<file path="config.mk">
export PLATFORM = ihp-sg13g2
export DESIGN_NAME = rx_ipv4_hdr
export DESIGN_NICKNAME = d
export VERILOG_FILES = /design/src/rtl/rx_ipv4_hdr.sv
export SDC_FILE = /design/constraint.sdc
export NUM_CORES = 1
export LEC_CHECK = 0
export ABC_AREA = 0
export BUFFER_PORTS_ARGS = -buffer_cell sg13g2_buf_4
export CAP_MARGIN = 20
export CORE_MARGIN = 20
export CORE_UTILIZATION = 33
export CTS_BUF_LIST = sg13g2_buf_16
export DETAILED_ROUTE_END_ITERATION = 8
export PLACE_DENSITY = 0.61
export SLEW_MARGIN = 20
export SYNTH_ARGS = -nofsm -noshare
export SYNTH_HDL_FRONTEND = slang
export SYNTH_SLANG_ARGS = --single-unit
</file>
<file path="constraint.sdc">
create_clock -name RX_CLK -period 4.7 [get_ports RX_CLK]
set_input_delay 0 -clock RX_CLK [delete_from_list [all_inputs] [get_ports RX_CLK]]
set_output_delay 0 -clock RX_CLK [all_outputs]
set_load 0.03 [all_outputs]
</file>
<file path="src/rtl/rx_ipv4_hdr.sv">
// rx_ipv4_hdr: IPv4 receive header parser. Validates the header of each frame
// and forwards accepted UDP/TCP payload bytes one cycle later with a
// per-protocol strobe; rejected or truncated frames raise a one-cycle pulse.
module rx_ipv4_hdr #(
  parameter int unsigned OCT       = 8,
  parameter logic [7:0]  PROTO_UDP = 8'd17,
  parameter logic [7:0]  PROTO_TCP = 8'd6
) (
  input  logic           RX_CLK,
  input  logic           rst,
  input  logic [31:0]    ip_addr,
  input  logic           rx_payload_ipv4,
  input  logic [OCT-1:0] rx_payload,
  output logic           rx_data_udp,
  output logic           rx_data_tcp,
  output logic [OCT-1:0] rx_data,
  output logic           rx_data_last,
  output logic [15:0]    rx_data_len,
  output logic [31:0]    rx_src_ip,
  output logic           rx_drop,
  output logic           rx_trunc
);

  typedef enum logic [2:0] {
    S_IDLE,
    S_HDR,
    S_DATA,
    S_DONE,
    S_DROP
  } state_t;

  state_t         state_q, state_d;
  logic [15:0]    cnt_q, cnt_d;
  logic           armed_q, armed_d;
  logic [3:0]     ver_q, ver_d;
  logic [3:0]     ihl_q, ihl_d;
  logic [15:0]    tl_q, tl_d;
  logic           mf_q, mf_d;
  logic [12:0]    frag_q, frag_d;
  logic [7:0]     proto_q, proto_d;
  logic [31:0]    src_q, src_d;
  logic [31:0]    dst_q, dst_d;
  logic [OCT-1:0] hi_q, hi_d;
  logic [16:0]    csum_q, csum_d;

  logic           udp_q, udp_d;
  logic           tcp_q, tcp_d;
  logic [OCT-1:0] data_q, data_d;
  logic           last_q, last_d;
  logic [15:0]    len_q, len_d;
  logic [31:0]    src_ip_q, src_ip_d;
  logic           drop_q, drop_d;
  logic           trunc_q, trunc_d;

  logic           hdr_byte;
  logic [15:0]    word;
  logic [16:0]    sum17;
  logic [15:0]    fold;
  logic [15:0]    hl;
  logic [15:0]    pay_len;
  logic [15:0]    hdr_end_idx;
  logic           chk_ok;

  // State, header fields and registered outputs.
  always_ff @(posedge RX_CLK or posedge rst) begin
    if (rst) begin
      state_q  <= S_IDLE;
      cnt_q    <= '0;
      armed_q  <= 1'b0;
      ver_q    <= '0;
      ihl_q    <= '0;
      tl_q     <= '0;
      mf_q     <= 1'b0;
      frag_q   <= '0;
      proto_q  <= '0;
      src_q    <= '0;
      dst_q    <= '0;
      hi_q     <= '0;
      csum_q   <= '0;
      udp_q    <= 1'b0;
      tcp_q    <= 1'b0;
      data_q   <= '0;
      last_q   <= 1'b0;
      len_q    <= '0;
      src_ip_q <= '0;
      drop_q   <= 1'b0;
      trunc_q  <= 1'b0;
    end else begin
      state_q  <= state_d;
      cnt_q    <= cnt_d;
      armed_q  <= armed_d;
      ver_q    <= ver_d;
      ihl_q    <= ihl_d;
      tl_q     <= tl_d;
      mf_q     <= mf_d;
      frag_q   <= frag_d;
      proto_q  <= proto_d;
      src_q    <= src_d;
      dst_q    <= dst_d;
      hi_q     <= hi_d;
      csum_q   <= csum_d;
      udp_q    <= udp_d;
      tcp_q    <= tcp_d;
      data_q   <= data_d;
      last_q   <= last_d;
      len_q    <= len_d;
      src_ip_q <= src_ip_d;
      drop_q   <= drop_d;
      trunc_q  <= trunc_d;
    end
  end

  // Header capture, checksum accumulation, checks and next-state selection.
  always_comb begin
    state_d  = state_q;
    cnt_d    = cnt_q;
    // After reset the frame in flight is ignored until a gap is observed.
    armed_d  = armed_q | ~rx_payload_ipv4;
    ver_d    = ver_q;
    ihl_d    = ihl_q;
    tl_d     = tl_q;
    mf_d     = mf_q;
    frag_d   = frag_q;
    proto_d  = proto_q;
    src_d    = src_q;
    dst_d    = dst_q;
    hi_d     = hi_q;
    csum_d   = csum_q;
    udp_d    = 1'b0;
    tcp_d    = 1'b0;
    data_d   = data_q;
    last_d   = 1'b0;
    len_d    = len_q;
    src_ip_d = src_ip_q;
    drop_d   = 1'b0;
    trunc_d  = 1'b0;

    hdr_byte = rx_payload_ipv4 &&
               ((state_q == S_IDLE && armed_q) || state_q == S_HDR);

    // End-around add of the completed 16-bit word; one more fold gives the
    // final ones-complement sum when this is the last header byte.
    word  = {hi_q, rx_payload};
    sum17 = {1'b0, csum_q[15:0]} + {1'b0, word} + {16'd0, csum_q[16]};
    fold  = sum17[15:0] + {15'd0, sum17[16]};

    if (hdr_byte) begin
      if (cnt_q[0]) csum_d = sum17;
      else          hi_d   = rx_payload;
      case (cnt_q)
        16'd0:  begin ver_d = rx_payload[7:4]; ihl_d = rx_payload[3:0]; end
        16'd2:  tl_d[15:8] = rx_payload;
        16'd3:  tl_d[7:0]  = rx_payload;
        16'd6:  begin mf_d = rx_payload[5]; frag_d[12:8] = rx_payload[4:0]; end
        16'd7:  frag_d[7:0] = rx_payload;
        16'd9:  proto_d = rx_payload;
        16'd12: src_d[31:24] = rx_payload;
        16'd13: src_d[23:16] = rx_payload;
        16'd14: src_d[15:8]  = rx_payload;
        16'd15: src_d[7:0]   = rx_payload;
        16'd16: dst_d[31:24] = rx_payload;
        16'd17: dst_d[23:16] = rx_payload;
        16'd18: dst_d[15:8]  = rx_payload;
        16'd19: dst_d[7:0]   = rx_payload;
        default: ;
      endcase
    end

    // An IHL below 5 still runs to byte 19 so the failure is reported there.
    hl          = {10'd0, ihl_q, 2'b00};
    hdr_end_idx = (ihl_q < 4'd5) ? 16'd19 : (hl - 16'd1);
    pay_len     = tl_d - hl;
    chk_ok      = (ver_d == 4'd4) && (ihl_q >= 4'd5) && (tl_d >= hl) &&
                  (fold == 16'hFFFF) &&
                  ((dst_d == ip_addr) || (dst_d == 32'hFFFF_FFFF)) &&
                  !mf_d && (frag_d == '0) &&
                  ((proto_d == PROTO_UDP) || (proto_d == PROTO_TCP));

    case (state_q)
      S_IDLE: begin
        if (hdr_byte) begin
          state_d = S_HDR;
          cnt_d   = 16'd1;
        end else begin
          cnt_d  = '0;
          csum_d = '0;
        end
      end
      S_HDR: begin
        if (!rx_payload_ipv4) begin
          drop_d  = 1'b1;
          state_d = S_IDLE;
          cnt_d   = '0;
          csum_d  = '0;
        end else begin
          cnt_d = cnt_q + 16'd1;
          if (cnt_q == hdr_end_idx) begin
            if (chk_ok) begin
              len_d    = pay_len;
              src_ip_d = src_d;
              state_d  = (pay_len == '0) ? S_DONE : S_DATA;
            end else begin
              drop_d  = 1'b1;
              state_d = S_DROP;
            end
          end
        end
      end
      S_DATA: begin
        if (!rx_payload_ipv4) begin
          trunc_d = 1'b1;
          state_d = S_IDLE;
          cnt_d   = '0;
          csum_d  = '0;
        end else begin
          cnt_d  = cnt_q + 16'd1;
          data_d = rx_payload;
          udp_d  = (proto_q == PROTO_UDP);
          tcp_d  = (proto_q == PROTO_TCP);
          if (cnt_q == tl_q - 16'd1) begin
            last_d  = 1'b1;
            state_d = S_DONE;
          end
        end
      end
      S_DONE, S_DROP: begin
        if (!rx_payload_ipv4) begin
          state_d = S_IDLE;
          cnt_d   = '0;
          csum_d  = '0;
        end
      end
      default: begin
        state_d = S_IDLE;
        cnt_d   = '0;
        csum_d  = '0;
      end
    endcase
  end

  assign rx_data_udp  = udp_q;
  assign rx_data_tcp  = tcp_q;
  assign rx_data      = data_q;
  assign rx_data_last = last_q;
  assign rx_data_len  = len_q;
  assign rx_src_ip    = src_ip_q;
  assign rx_drop      = drop_q;
  assign rx_trunc     = trunc_q;

endmodule

</file>
Yosys cells after proc, flatten, opt, wreduce, memory -nomap -nowiden

Cells that the tools add are included.

Bitwise gates (word level): 3
Order comparisons: 3
Multipliers: 0
Muxes and demuxes: 54
Reduce and logical (&&, ||, !) cells: 25
Eq/ne operators: 31
$add $sub $neg: 7
Div/mod/pow operators: 0
Shift-type cells: 0

Operator list:

| cell                                                 | count |
|---|---|
| two-way mux 8 bit                                    | 13 |
| equality test 16 x 4 -> 1 bit, second input constant | 5 |
| two-way mux 17 bit                                   | 4 |
| equality test 16 x 5 -> 1 bit, second input constant | 4 |
| two-way mux 16 bit                                   | 4 |
| two-way mux 32 bit                                   | 2 |
| case mux 16 bit (3 select lines)                     | 1 |
| case mux 17 bit (2 select lines)                     | 1 |
| equality test 16 bit                                 | 2 |
| equality test 16 x 2 -> 1 bit, second input constant | 2 |
| equality test 16 x 3 -> 1 bit, second input constant | 2 |
| equality test 32 bit                                 | 1 |
| equality test 32 bit, second input constant          | 1 |
| logical NOT 16 bit                                   | 2 |
| two-way mux 3 bit                                    | 7 |
| adder 16 x 16 -> 17 bit                              | 1 |
| adder 17 x 1 -> 17 bit                               | 1 |
| two-way mux 1 bit                                    | 17 |
| adder 16 x 1 -> 16 bit                               | 1 |
| adder 16 x 1 -> 16 bit, second input constant        | 1 |
| equality test 16 bit, second input constant          | 1 |
| equality test 8 x 3 -> 1 bit, second input constant  | 2 |
| equality test 8 x 5 -> 1 bit, second input constant  | 2 |
| greater-or-equal comparator 16 x 6 -> 1 bit          | 1 |
| other kinds (27)                                     | 45 |

ROM bits: 0
Bits in writable memories: 0
Output and inout bits: 61
Memories kept: 0
Bits in registers: 216
Latch bits: 0

Logic depth before layout (Yosys ltp)

Gate-level depths: netlist of run 1.

Word-level depth: 17
Depth in mapped cells: 17
Depth with buffers taken out: 11

Least setup slack after synthesis of run 1

Ideal clock, no wire load.

Kind: register to register
Start point: register state_q[1]
End point: register src_ip_q[0] (netlist: rx_src_ip[0])
Required time: 4578 ps
Setup time: 122 ps
Data arrival time: 2349 ps
Stages on the path, launching flop included: 17
Buffers on the path: 5
Setup slack: 2229 ps
Path through: dfrbpq_1 buf_4 nand2b_2 or3_1 buf_1 nor4_2 buf_4 mux2_1 a221oi_1 nand3_1 or4_1 o21ai_1 nand4_1 nor4_2 buf_8 buf_16 mux2_1

Elaborated cells on any way between the ends: 30

RTL lines:

| what                                   | RTL line | source |
|---|---|---|
| start: declaration                     | 32       | `state_t state_q, state_d;` |
| start signal: assignment               | 89       | `state_q <= state_d;` |
| logical NOT 3 bit                      | 139      | `((state_q == S_IDLE && armed_q) \|\| state_q == S_HDR);` |
| logical AND 1 bit                      | 139      |  |
| logical OR 1 bit *                     | 139      |  |
| logical AND 1 bit *                    | 138      | `hdr_byte = rx_payload_ipv4 &&` |
| two-way mux 32 bit *                   | 147      | `if (hdr_byte) begin` |
| net dst_d[6]                           | 42       | `logic [31:0] dst_q, dst_d;` |
| equality test 32 bit                   | 175      | `((dst_d == ip_addr) \|\| (dst_d == 32'hFFFF_FFFF)) &&` |
| logical OR 1 bit *                     | 175      |  |
| logical AND 1 bit *                    | 174      | `(fold == 16'hFFFF) &&` |
| logical AND 1 bit *                    | 175      |  |
| logical AND 1 bit * (2 in series)      | 176      | `!mf_d && (frag_d == '0) &&` |
| AND reduction 4 bit (no source line) * | n/a      |  |
| end signal: assignment                 | 107      | `src_ip_q <= src_ip_d;` |
| end: declaration                       | 51       | `logic [31:0] src_ip_q, src_ip_d;` |

The timed path passes the listed nets; every way through them passes the cells marked *.
A chain may end at the register's enable or synchronous reset.

Worst setup path after layout of run 1

Start point: register cnt_q[11]
End point: register src_ip_q[18] (netlist: rx_src_ip[18])

Cells in the longest elaborated chain, start to end: 12
Elaborated cells on any way between the ends: 49

RTL lines:

| what                                                                                                 | RTL line | source |
|---|---|---|
| start: declaration                                                                                   | 33       | `logic [15:0] cnt_q, cnt_d;` |
| start signal: assignment                                                                             | 90       | `cnt_q <= cnt_d;` |
| parallel branches: the longest is 12 deep, another holds greater-or-equal comparator 16 x 6 -> 1 bit | n/a      |  |

Several ways; the timed one is not identified.

==> tab_implementation.tex, run 1 <==
\begin{tabular}{lr}
\hline
Metric & Value \\
\hline
\multicolumn{2}{l}{\textbf{Status}} \\
\quad Run status & finished, final reports clean \\
\multicolumn{2}{l}{\textbf{Clock tree}} \\
\quad Number of buffers inserted during clock tree synthesis & 32 \\
\quad H-tree levels & 2 \\
\quad Clock tree from TritonCTS & built \\
\quad Latest clock arrival within the worst-skew pair & 0.26 ns \\
\quad CTS root buf & buf\_16 \\
\quad Number of buffers between clock root and the deepest sink & 3 \\
\quad Clock slew seen by the registers of the worst setup and hold paths & 0.03 ns \\
\quad Number of clock sinks seen by CTS & 216 \\
\multicolumn{2}{l}{\textbf{STA}} \\
\quad Setup skew after layout & 0.0125 ns \\
\quad Unrepaired setup endpoints after global routing & no \\
\quad Max Transition Viols Final & 0 \\
\quad Final cycle utilization of the critical path & 0.821 \\
\quad Slew at the pin closest to its max-slew limit & 1.36 ns \\
\quad Clock period minus final worst setup slack & 3.86 ns \\
\quad Relative slew margins & 0.459 \\
\quad Number of hold violations in the final report & 0 \\
\quad Number of max-fanout violations in the final report & 0 \\
\quad Final setup violation count & 0 \\
\quad F\_max & 259 MHz \\
\quad Setup TNS & 0 ns \\
\multicolumn{2}{l}{\textbf{Global routing}} \\
\quad Total global-route track usage & 0.0705 \\
\quad Antenna violations before repair & 0 \\
\quad Global-route wire length before repair & 73,900 um \\
\quad Total grt overflow & 0 \\
\quad Pin count of the biggest net entering global routing & 9 \\
\quad Via count of the first global-routing pass & 10,300 \\
\multicolumn{2}{l}{\textbf{Detailed routing}} \\
\quad Post-detailed-route DRC marker count & 0 \\
\quad Wire length the detailed router placed on Metal2 & 22,600 um \\
\quad Remaining antenna violation count after routing & 0 \\
\quad Number of vias in the routed layout & 9,783 \\
\quad Detailed-route wire length per cell & 33.6 um \\
\quad Metal4 Wirelength & 1430 um \\
\quad Metal3 layer wire length in the routed design & 24,400 um \\
\quad Total wire length & 48,500 um \\
\quad Detailed-routing iteration count for the pre-antenna-repair pass & 5 \\
\quad Vias per cell & 6.78 \\
\quad DR iter-0 viols & 442 \\
\multicolumn{2}{l}{\textbf{Layout}} \\
\quad Area growth, synth to finish & 13.1\% \\
\quad Most common cell after layout, fill and taps aside & dfrbpq\_1 \\
\quad Antenna fix cells & 0 \\
\quad Most used cells in the layout excluding fill and tap cells & dfrbpq\_1, mux2\_1, buf\_1, o21ai\_1, buf\_4 \\
\quad Number of nets in the finished design & 1,487 \\
\quad Fraction of final layout cells with drive strength greater than 1 & 0.104 \\
\quad Final core area utilization & 0.383 \\
\multicolumn{2}{l}{\textbf{Flow run}} \\
\quad Reported max-cap violation count & 0 \\
\multicolumn{2}{l}{\textbf{Floorplanning}} \\
\quad Total number of tap cells & 0 \\
\quad I/O pin total & 104 \\
\quad Floorplan die width & 300 um \\
\quad Initial Utilization & 0.339 \\
\quad Die Area & 0.0897 mm\^{}2 \\
\quad Placeable core area & 0.0656 mm\^{}2 \\
\quad Die Span Y & 300 um \\
\quad Cell Rows & 67 \\
\multicolumn{2}{l}{\textbf{Placed design}} \\
\quad Routability congestion estimate from global placement & 0.512 \\
\quad Post-detailed-placement half-perimeter wirelength & 38,100 um \\
\quad Port buffer count & 103 \\
\multicolumn{2}{l}{\textbf{Critical path}} \\
\quad Critical path fanouts, max & 8 \\
\quad Endpoint required time on the critical path & 4.83 ns \\
\quad Critical path capture point type & register \\
\quad Worst setup path class & reg2reg \\
\quad Startpoint Class & register \\
\quad Arrival @ worst endpoint & 3.99 ns \\
\multicolumn{2}{l}{\textbf{Yosys}} \\
\quad Number of distinct standard cells referenced by the synthesized netlist & 36 \\
\quad Cell area after technology mapping & 0.0222 mm\^{}2 \\
\quad YS warnings & 1 \\
\quad Synth area leaders & dfrbpq\_1, mux2\_1, o21ai\_1, xnor2\_1, nand2\_1 \\
\quad Top-area cell type share of the netlist area & 0.476 \\
\quad Sequential share of the synthesized area & 0.476 \\
\quad Synthesized netlist net count & 1,338 \\
\quad Average size of a mapped cell & 17.2 um\^{}2 \\
\quad Cell count after synthesis & 1,295 \\
\quad Largest area contributor in the netlist & dfrbpq\_1 \\
\quad Seq cells post-synth & 216 \\
\multicolumn{2}{l}{\textbf{Power and ir drop}} \\
\quad Switching Power & 0.00131 W \\
\quad Part of the power in the clock network & 0.284 \\
\quad Fraction of power consumed by sequential logic & 0.523 \\
\quad Leakage power & 2690 nW \\
\quad Post-layout total power & 0.00554 W \\
\quad Internal power & 0.00423 W \\
\quad Gate power share & 0.193 \\
\quad Switching fraction of total power & 0.236 \\
\quad VDD IR-drop max & 2.35 mV \\
\quad Cell area power density & 220 mW/mm\^{}2 \\
\multicolumn{2}{l}{\textbf{Min path}} \\
\quad Class of the tightest hold or removal check & in2reg \\
\hline
\end{tabular}
synthesized netlist by cell type, drive strengths merged:
cell      n
a21oi    41
nor4     38
and3      8
nand2    98
a21o     15
mux2    143
nor2     98
or3      10
or2      11
dfrbpq  216
nor2b    29
buf     109
inv      58
xor2     31
or4      11
nand3    33
a22oi    26
nand2b   26
nand3b    4
and4     11
o21ai   111
a221oi   14
nor3     36
and2     19
nand4    31
xnor2    68
layout make-up:
cell class | count | area (um^2)
inverters | 58 | 316
multi-input cells | 912 | 10300
clock buffers | 33 | 1500
fillers | 4016 | 40500
repair buffers | 224 | 2410
flip-flops and latches | 216 | 10600
state kept, by name (all words and copies together), names as in the netlist, 3 cells and up:
name / cells
rx_src_ip: 32
rx_data: 8
hi_q: 8
cnt_q: 16
frag_q: 13
rx_data_len: 16
tl_q: 16
ver_q: 4
dst_q: 32
state_q: 3
src_q: 32
ihl_q: 4
proto_q: 8
csum_q: 17
routing by layer:
layer | track usage | vias to the layer above | part of all wire
Metal1 | - | 4950 | -
Metal2 | 0.157 | 4594 | 0.47
Metal3 | 0.127 | 231 | 0.50
Metal4 | 0.000191 | 8 | 0.030
Metal5 | 0 | - | 0.0013
worst max-delay path: stages (launching register included):
cell and delay [ns]:
dfrbpq_1 0.25, nor4_2 0.23, nand2b_1 0.26, nor4_2 0.24, buf_1 0.24, buf_1 0.24
mux2_1 0.15, o21ai_1 0.06, nor4_1 0.20, nand4_1 0.15, o21ai_1 0.28, nand4_1 0.24
nor4_2 0.45, buf_1 0.27, buf_1 0.26, mux2_1 0.22
metrics by stage:
stage / worst slack (ns) / instances / cell area (um^2) / hold WS, ns
after floorplan: 0.835 / 1295 / 22200 / 0.181
after global placement: 1.01 / 1406 / 23600 / 0.207
after detailed placement: 0.918 / 1406 / 23600 / 0.206
after CTS: 0.903 / 1443 / 25200 / 0.0353
after global routing: 0.556 / 1443 / 25200 / 0.0676
final: 0.843 / 1443 / 25200 / 0.0630
power groups by stage:
| stage | Clock, W | Sequential, W | Combinational [W] |
|---|---|---|---|
| after detailed placement | 0 | 0.00292 | 0.00106 |
| final | 0.00157 | 0.00290 | 0.00107 |
| after global routing | 0.00164 | 0.00292 | 0.00119 |
| after floorplan | 0 | 0.00288 | 0.000854 |
| after CTS | 0.00158 | 0.00290 | 0.00107 |
| after global placement | 0 | 0.00291 | 0.00104 |
cells by family after synthesis:
family          Yosys count  share of synthesized area
simple gates            463                      0.191
flops                   216                      0.476
compound gates          207                     0.0924
buf+inv                 167                     0.0588
mux                     143                      0.117
xor+xnor                 99                     0.0646
path summary, 6_finish.rpt:
check	slack, ns	cells after the start	end	startpoint
max	0.84	15	rx_src_ip[18]$_DFFE_PP0P_	cnt_q[11]$_DFFE_PP0P_
min	0.06	3	dst_q[31]$_DFF_PP0_	rx_payload[7]
max reg2reg	0.84	15	rx_src_ip[18]$_DFFE_PP0P_	cnt_q[11]$_DFFE_PP0P_
min reg2reg	0.28	1	rx_data_udp$_DFF_PP0_	proto_q[1]$_DFF_PP0_
max in group asynchronous	3.28	8	rx_data_len[10]$_DFFE_PP0P_	rst
min in group asynchronous	0.15	2	frag_q[8]$_DFF_PP0_	rst
timing repair:
action,in CTS,in global routing
endpoints found under the hold margin,8,0
setup buffers,0,0
resized for setup,0,0
setup endpoints to repair,0,0
hold buffers,4,0
(Power assumes the default switching activity.)
==> inputs of run 2 (changes only) <==
- clock period: 4.7 -> 3.6 ns (I/O delays scaled with it)
==> tab_implementation.tex, run 2 (synthesis results as in run 1) <==
\begin{tabular}{lr}
\hline
Metric & Value \\
\hline
\multicolumn{2}{l}{\textbf{STA}} \\
\quad F\_max & 298 MHz \\
\quad Unrepaired setup endpoints after global routing & no \\
\quad Number of hold violations in the final report & 0 \\
\quad Number of max-fanout violations in the final report & 0 \\
\quad Clock period minus final worst setup slack & 3.36 ns \\
\quad Slew at the pin closest to its max-slew limit & 0.595 ns \\
\quad Relative slew margins & 0.763 \\
\quad Final cycle utilization of the critical path & 0.932 \\
\quad Max Transition Viols Final & 0 \\
\quad Setup skew after layout & 0.0126 ns \\
\quad Final setup violation count & 0 \\
\quad Setup TNS & 0 ns \\
\multicolumn{2}{l}{\textbf{Detailed routing}} \\
\quad Vias per cell & 6.78 \\
\quad DR iter-0 viols & 494 \\
\quad Post-detailed-route DRC marker count & 0 \\
\quad Remaining antenna violation count after routing & 0 \\
\quad Detailed-routing iteration count for the pre-antenna-repair pass & 4 \\
\quad Number of vias in the routed layout & 9,863 \\
\quad Detailed-route wire length per cell & 33.6 um \\
\quad Total wire length & 48,900 um \\
\multicolumn{2}{l}{\textbf{Critical path}} \\
\quad Depth of the worst register-to-register path & 14 \\
\quad Critical path capture point type & register \\
\quad Most used cell along the critical path & nor4\_2 \\
\quad Critical path fanouts, max & 8 \\
\quad Delay contributed by the slowest stage of the critical path & 0.28 ns \\
\quad Worst setup path class & reg2reg \\
\quad Arrival @ worst endpoint & 3.48 ns \\
\quad CP max-delay cell & nor4\_2 \\
\quad Endpoint required time on the critical path & 3.73 ns \\
\quad Startpoint Class & register \\
\quad Cell chain of the critical path & nor4\_2 > nand2b\_1 > nor4\_2 > buf\_1 > mux2\_1 > nor2b\_1 > nor4\_1 > nand4\_1 > o21ai\_1 > nand4\_1 > nor4\_2 > buf\_2 > buf\_1 > mux2\_1 \\
\multicolumn{2}{l}{\textbf{Layout}} \\
\quad Antenna fix cells & 0 \\
\quad Most common cell after layout, fill and taps aside & dfrbpq\_1 \\
\quad Area taken by multi-input logic gates & 0.0103 mm\^{}2 \\
\quad Fraction of final layout cells with drive strength greater than 1 & 0.106 \\
\quad Non-filler instance count after layout & 1,455 \\
\quad Number of nets in the finished design & 1,499 \\
\quad Area growth, synth to finish & 13.5\% \\
\quad Most used cells in the layout excluding fill and tap cells & dfrbpq\_1, mux2\_1, buf\_1, o21ai\_1, buf\_4 \\
\quad Final core area utilization & 0.384 \\
\quad Number of fillers in the final layout & 4,006 \\
\quad Area occupied by registers & 0.0106 mm\^{}2 \\
\quad Final non-filler cell area & 0.0252 mm\^{}2 \\
\multicolumn{2}{l}{\textbf{Status}} \\
\quad Run status & finished, final reports clean \\
\multicolumn{2}{l}{\textbf{Placed design}} \\
\quad Placed insts & 1,417 \\
\quad Post-detailed-placement half-perimeter wirelength & 38,000 um \\
\quad Port buffer count & 103 \\
\quad Routability congestion estimate from global placement & 0.520 \\
\quad Placed cell area & 0.0237 mm\^{}2 \\
\multicolumn{2}{l}{\textbf{Floorplanning}} \\
\quad Total number of tap cells & 0 \\
\quad Die Span Y & 300 um \\
\quad Floorplan die width & 300 um \\
\quad Cell Rows & 67 \\
\quad I/O pin total & 104 \\
\quad Die Area & 0.0897 mm\^{}2 \\
\quad Initial Utilization & 0.339 \\
\quad Placeable core area & 0.0656 mm\^{}2 \\
\multicolumn{2}{l}{\textbf{Global routing}} \\
\quad Antenna violations before repair & 0 \\
\quad Via count of the first global-routing pass & 10,400 \\
\quad Global-route wire length before repair & 74,300 um \\
\quad Pin count of the biggest net entering global routing & 9 \\
\quad Total global-route track usage & 0.0706 \\
\quad Total grt overflow & 0 \\
\multicolumn{2}{l}{\textbf{Clock tree}} \\
\quad Number of clock sinks seen by CTS & 216 \\
\quad Clock tree from TritonCTS & built \\
\quad Latest clock arrival within the worst-skew pair & 0.26 ns \\
\quad Number of resized instances in the post-cts repair step & 0 \\
\quad Number of buffers inserted during clock tree synthesis & 32 \\
\quad CTS root buf & buf\_16 \\
\quad H-tree levels & 2 \\
\quad Clock slew seen by the registers of the worst setup and hold paths & 0.03 ns \\
\quad Number of buffers between clock root and the deepest sink & 3 \\
\multicolumn{2}{l}{\textbf{Min path}} \\
\quad Class of the tightest hold or removal check & in2async \\
\multicolumn{2}{l}{\textbf{Power and ir drop}} \\
\quad Leakage power & 2690 nW \\
\quad Post-layout total power & 0.00725 W \\
\quad VDD IR-drop max & 7.72 mV \\
\quad Cell area power density & 288 mW/mm\^{}2 \\
\multicolumn{2}{l}{\textbf{Flow run}} \\
\quad Reported max-cap violation count & 0 \\
\hline
\end{tabular}
==> run 2: cell count changes in the layout (fill, tap and decap cells not counted) <==
cell | before | now
dlygate4sd3_1 | 4 | 2
inv_1 | 58 | 57
buf_2 | 3 | 6
buf_1 | 114 | 125
inv_2 | 0 | 1
==> run 2: worst max-delay path: cells and delay by family, from the launching register on <==
| kind | cells | cell delay, ns |
|---|---|---|
| compound gates | 1 | 0.25 |
| buf+inv | 3 | 0.67 |
| flops | 1 | 0.25 |
| mux | 2 | 0.42 |
| simple gates | 8 | 1.64 |
==> run 2: routing by layer <==
metal | wire length, um | part of all wire | global-route usage | vias to the layer above
Metal1 | - | - | - | 4970
Metal2 | 23500 | 0.48 | 0.157 | 4705
Metal3 | 24200 | 0.49 | 0.126 | 185
Metal4 | 1240 | 0.025 | 0.00124 | 3
Metal5 | 47 | 0.00096 | 0 | -
==> run 2: what timing repair did <==
action	in CTS	in global routing
hold buffers	2	0
endpoints found under the hold margin	4	0
setup buffers	0	3
endpoints found under the setup margin	0	4
==> run 2: area by class of cell <==
class	instances	share of cell area
clock buffer	33	0.0593
inverter	58	0.0126
sequential	216	0.419
timing repair buffer	236	0.0987
multi-input combinational	912	0.410
==> run 2: power by group <==
group          internal, W  switching [W]
sequential         0.00360       0.000187
combinational     0.000595       0.000813
clock              0.00133       0.000726
==> run 2: path summary, 6_finish.rpt <==
kind / start / endpoint / slack [ns]
hold / removal: rst / proto_q[4]$_DFF_PP0_ / 0.02
max in group asynchronous: rst / src_q[29]$_DFF_PP0_ / 2.44
hold reg to reg: proto_q[1]$_DFF_PP0_ / rx_data_udp$_DFF_PP0_ / 0.28
setup / recovery: cnt_q[11]$_DFFE_PP0P_ / rx_src_ip[4]$_DFFE_PP0P_ / 0.24
min in group RX_CLK: rx_payload[0] / dst_q[16]$_DFF_PP0_ / 0.03
setup reg to reg: cnt_q[11]$_DFFE_PP0P_ / rx_src_ip[4]$_DFFE_PP0P_ / 0.24
==> run 2: metrics by stage <==
step | hold slack (ns) | worst slack (ns)
floorplan | 0.181 | 1.13
global placement | 0.190 | 0.407
detailed placement | 0.187 | 0.315
CTS | 0.00828 | 0.314
global route | 0.0182 | 0.0139
finish | 0.0246 | 0.245
==> inputs of run 3 (changes only) <==
- PLACE_DENSITY: 0.61 -> 0.62
- REMOVE_ABC_BUFFERS: unset -> 1
- clock period: 3.6 -> 2.85 ns (I/O delays scaled with it)
==> tab_implementation.tex, run 3 (synthesis results as in run 1) <==
\begin{tabular}{lr}
\hline
Metric & Value \\
\hline
\multicolumn{2}{l}{\textbf{Detailed routing}} \\
\quad Remaining antenna violation count after routing & 0 \\
\quad DR iter-0 viols & 641 \\
\quad Vias per cell & 6.71 \\
\quad Total wire length & 51,500 um \\
\quad Detailed-route wire length per cell & 33.1 um \\
\quad Number of vias in the routed layout & 10,400 \\
\quad Detailed-routing iteration count for the pre-antenna-repair pass & 5 \\
\quad Post-detailed-route DRC marker count & 0 \\
\multicolumn{2}{l}{\textbf{Floorplanning}} \\
\quad Total number of tap cells & 0 \\
\quad I/O pin total & 104 \\
\quad Die Area & 0.0897 mm\^{}2 \\
\quad Initial Utilization & 0.339 \\
\quad Floorplan die width & 300 um \\
\quad Placeable core area & 0.0656 mm\^{}2 \\
\quad Cell Rows & 67 \\
\quad Die Span Y & 300 um \\
\multicolumn{2}{l}{\textbf{Clock tree}} \\
\quad Clock slew seen by the registers of the worst setup and hold paths & 0.03 ns \\
\quad Number of clock sinks seen by CTS & 216 \\
\quad Clock tree from TritonCTS & built \\
\quad H-tree levels & 2 \\
\quad Number of buffers between clock root and the deepest sink & 3 \\
\quad CTS root buf & buf\_16 \\
\quad Number of buffers inserted during clock tree synthesis & 32 \\
\quad Latest clock arrival within the worst-skew pair & 0.25 ns \\
\multicolumn{2}{l}{\textbf{Global routing}} \\
\quad Via count of the first global-routing pass & 10,400 \\
\quad Pin count of the biggest net entering global routing & 9 \\
\quad Metal3 GRT Util & 0.120 \\
\quad Total grt overflow & 0 \\
\quad Metal2 usage in global routing & 0.169 \\
\quad Metal4 track demand over resource in global routing & 0.00622 \\
\quad Antenna violations before repair & 0 \\
\quad Routing layer with the top usage in global route & Metal2 \\
\quad Global-route wire length before repair & 75,600 um \\
\quad Total global-route track usage & 0.0725 \\
\multicolumn{2}{l}{\textbf{STA}} \\
\quad Setup TNS & 0 ns \\
\quad Unrepaired setup endpoints after global routing & yes \\
\quad Final Worst Setup Slack & 0.0445 ns \\
\quad Slew at the pin closest to its max-slew limit & 0.680 ns \\
\quad F\_max & 356 MHz \\
\quad Number of hold violations in the final report & 0 \\
\quad Setup skew after layout & 0.00775 ns \\
\quad Final setup violation count & 0 \\
\quad Max Transition Viols Final & 0 \\
\quad Number of max-fanout violations in the final report & 0 \\
\quad Final cycle utilization of the critical path & 0.984 \\
\quad Relative slew margins & 0.729 \\
\quad Clock period minus final worst setup slack & 2.81 ns \\
\multicolumn{2}{l}{\textbf{Layout}} \\
\quad Antenna fix cells & 0 \\
\quad Most used cells in the layout excluding fill and tap cells & dfrbpq\_1, buf\_1, mux2\_1, o21ai\_1, buf\_4 \\
\quad Fraction of final layout cells with drive strength greater than 1 & 0.130 \\
\quad Non-filler instance count after layout & 1,557 \\
\quad Number of nets in the finished design & 1,601 \\
\quad Most common cell after layout, fill and taps aside & dfrbpq\_1 \\
\quad Area growth, synth to finish & 18.8\% \\
\multicolumn{2}{l}{\textbf{Placed design}} \\
\quad Placement-stage worst setup slack & -0.182 ns \\
\quad Routability congestion estimate from global placement & 0.539 \\
\quad Placed insts & 1,459 \\
\quad Port buffer count & 103 \\
\quad Post-detailed-placement half-perimeter wirelength & 40,100 um \\
\multicolumn{2}{l}{\textbf{Critical path}} \\
\quad CP max-delay cell & dfrbpq\_2 \\
\quad Startpoint Class & register \\
\quad Critical path capture point type & register \\
\quad Startpoint of the most critical register-to-register path & armed\_q\$\_DFF\_PP0\_ \\
\quad Delay contributed by the slowest stage of the critical path & 0.20 ns \\
\quad First element of the critical path & armed\_q\$\_DFF\_PP0\_ \\
\quad Endpoint required time on the critical path & 2.97 ns \\
\quad Critical path fanouts, max & 5 \\
\quad Worst setup path class & reg2reg \\
\quad Worst reg2reg setup slack & 0.04 ns \\
\quad Arrival @ worst endpoint & 2.93 ns \\
\quad Most used cell along the critical path & buf\_1 \\
\multicolumn{2}{l}{\textbf{Min path}} \\
\quad Class of the tightest hold or removal check & in2async \\
\multicolumn{2}{l}{\textbf{Power and ir drop}} \\
\quad Cell area power density & 351 mW/mm\^{}2 \\
\quad Leakage power & 2630 nW \\
\quad VDD IR-drop max & 3.28 mV \\
\quad Post-layout total power & 0.00926 W \\
\multicolumn{2}{l}{\textbf{Status}} \\
\quad Run status & finished, final reports clean \\
\multicolumn{2}{l}{\textbf{Flow run}} \\
\quad Reported max-cap violation count & 0 \\
\hline
\end{tabular}
-- run 3: changes by cell type in the layout (fill, tap and decap cells not counted), sizes merged --
cell	change
buf	+98
dlygate4sd3	+4
-- run 3: worst paths after layout --
check | end | depth (start not counted)
min reg2reg | rx_data_udp$_DFF_PP0_ | 1
max | hi_q[1]$_DFFE_PP0P_ | 34
min | tl_q[13]$_DFF_PP0_ | 2
min in group RX_CLK | csum_q[5]$_DFF_PP0_ | 5
max in group asynchronous | csum_q[0]$_DFF_PP0_ | 6
max reg2reg | hi_q[1]$_DFFE_PP0P_ | 34
-- run 3: metrics by stage --
stage           util  area (um^2)  hold slack [ns]
2_1_floorplan      -        21200           0.0733
5_1_grt        0.402        26400           0.0285
3_5_place_dp   0.368        24200            0.185
3_3_place_gp   0.368        24200            0.183
4_1_cts        0.394        25900           0.0240
6_report       0.402        26400           0.0443
-- run 3: per-layer routing --
metal / wire length (um) / share of wire
Metal5: 41 / 0.00080
Metal3: 23400 / 0.45
Metal4: 2780 / 0.054
Metal2: 25300 / 0.49
-- run 3: what timing repair did --
item | 4_1_cts | 5_1_grt
setup buffers | 6 | 53
gates resized for setup | 1 | 26
setup endpoints to repair | 51 | 52
pin swaps | 6 | 16
cloned | 0 | 0
endpoints found under the hold margin | 10 | 0
hold buffers | 6 | 0
-- run 3: critical path, delay by kind of cell, from the launching register on --
kind | cells | cell delay [ns]
buffers and inverters | 30 | 2.17
AOI/OAI and AO/OA | 1 | 0.05
and+or+nand+nor | 3 | 0.24
DFF | 1 | 0.20
-- run 3: power breakdown --
group | total, W | internal (W) | switching [W]
clock network | 0.00258 | 0.00168 | 0.000896
logic | 0.00190 | 0.000817 | 0.00109
registers | 0.00478 | 0.00455 | 0.000232
total | 0.00926 | 0.00705 | 0.00221
-- run 3: final cells by class --
| class | count | area, um^2 |
|---|---|---|
| flip-flops and latches | 216 | 10600 |
| clock buffers | 33 | 1500 |
| inverters | 58 | 316 |
| multi-input cells | 912 | 10400 |
| fillers | 3976 | 39200 |
| repair buffers | 338 | 3610 |
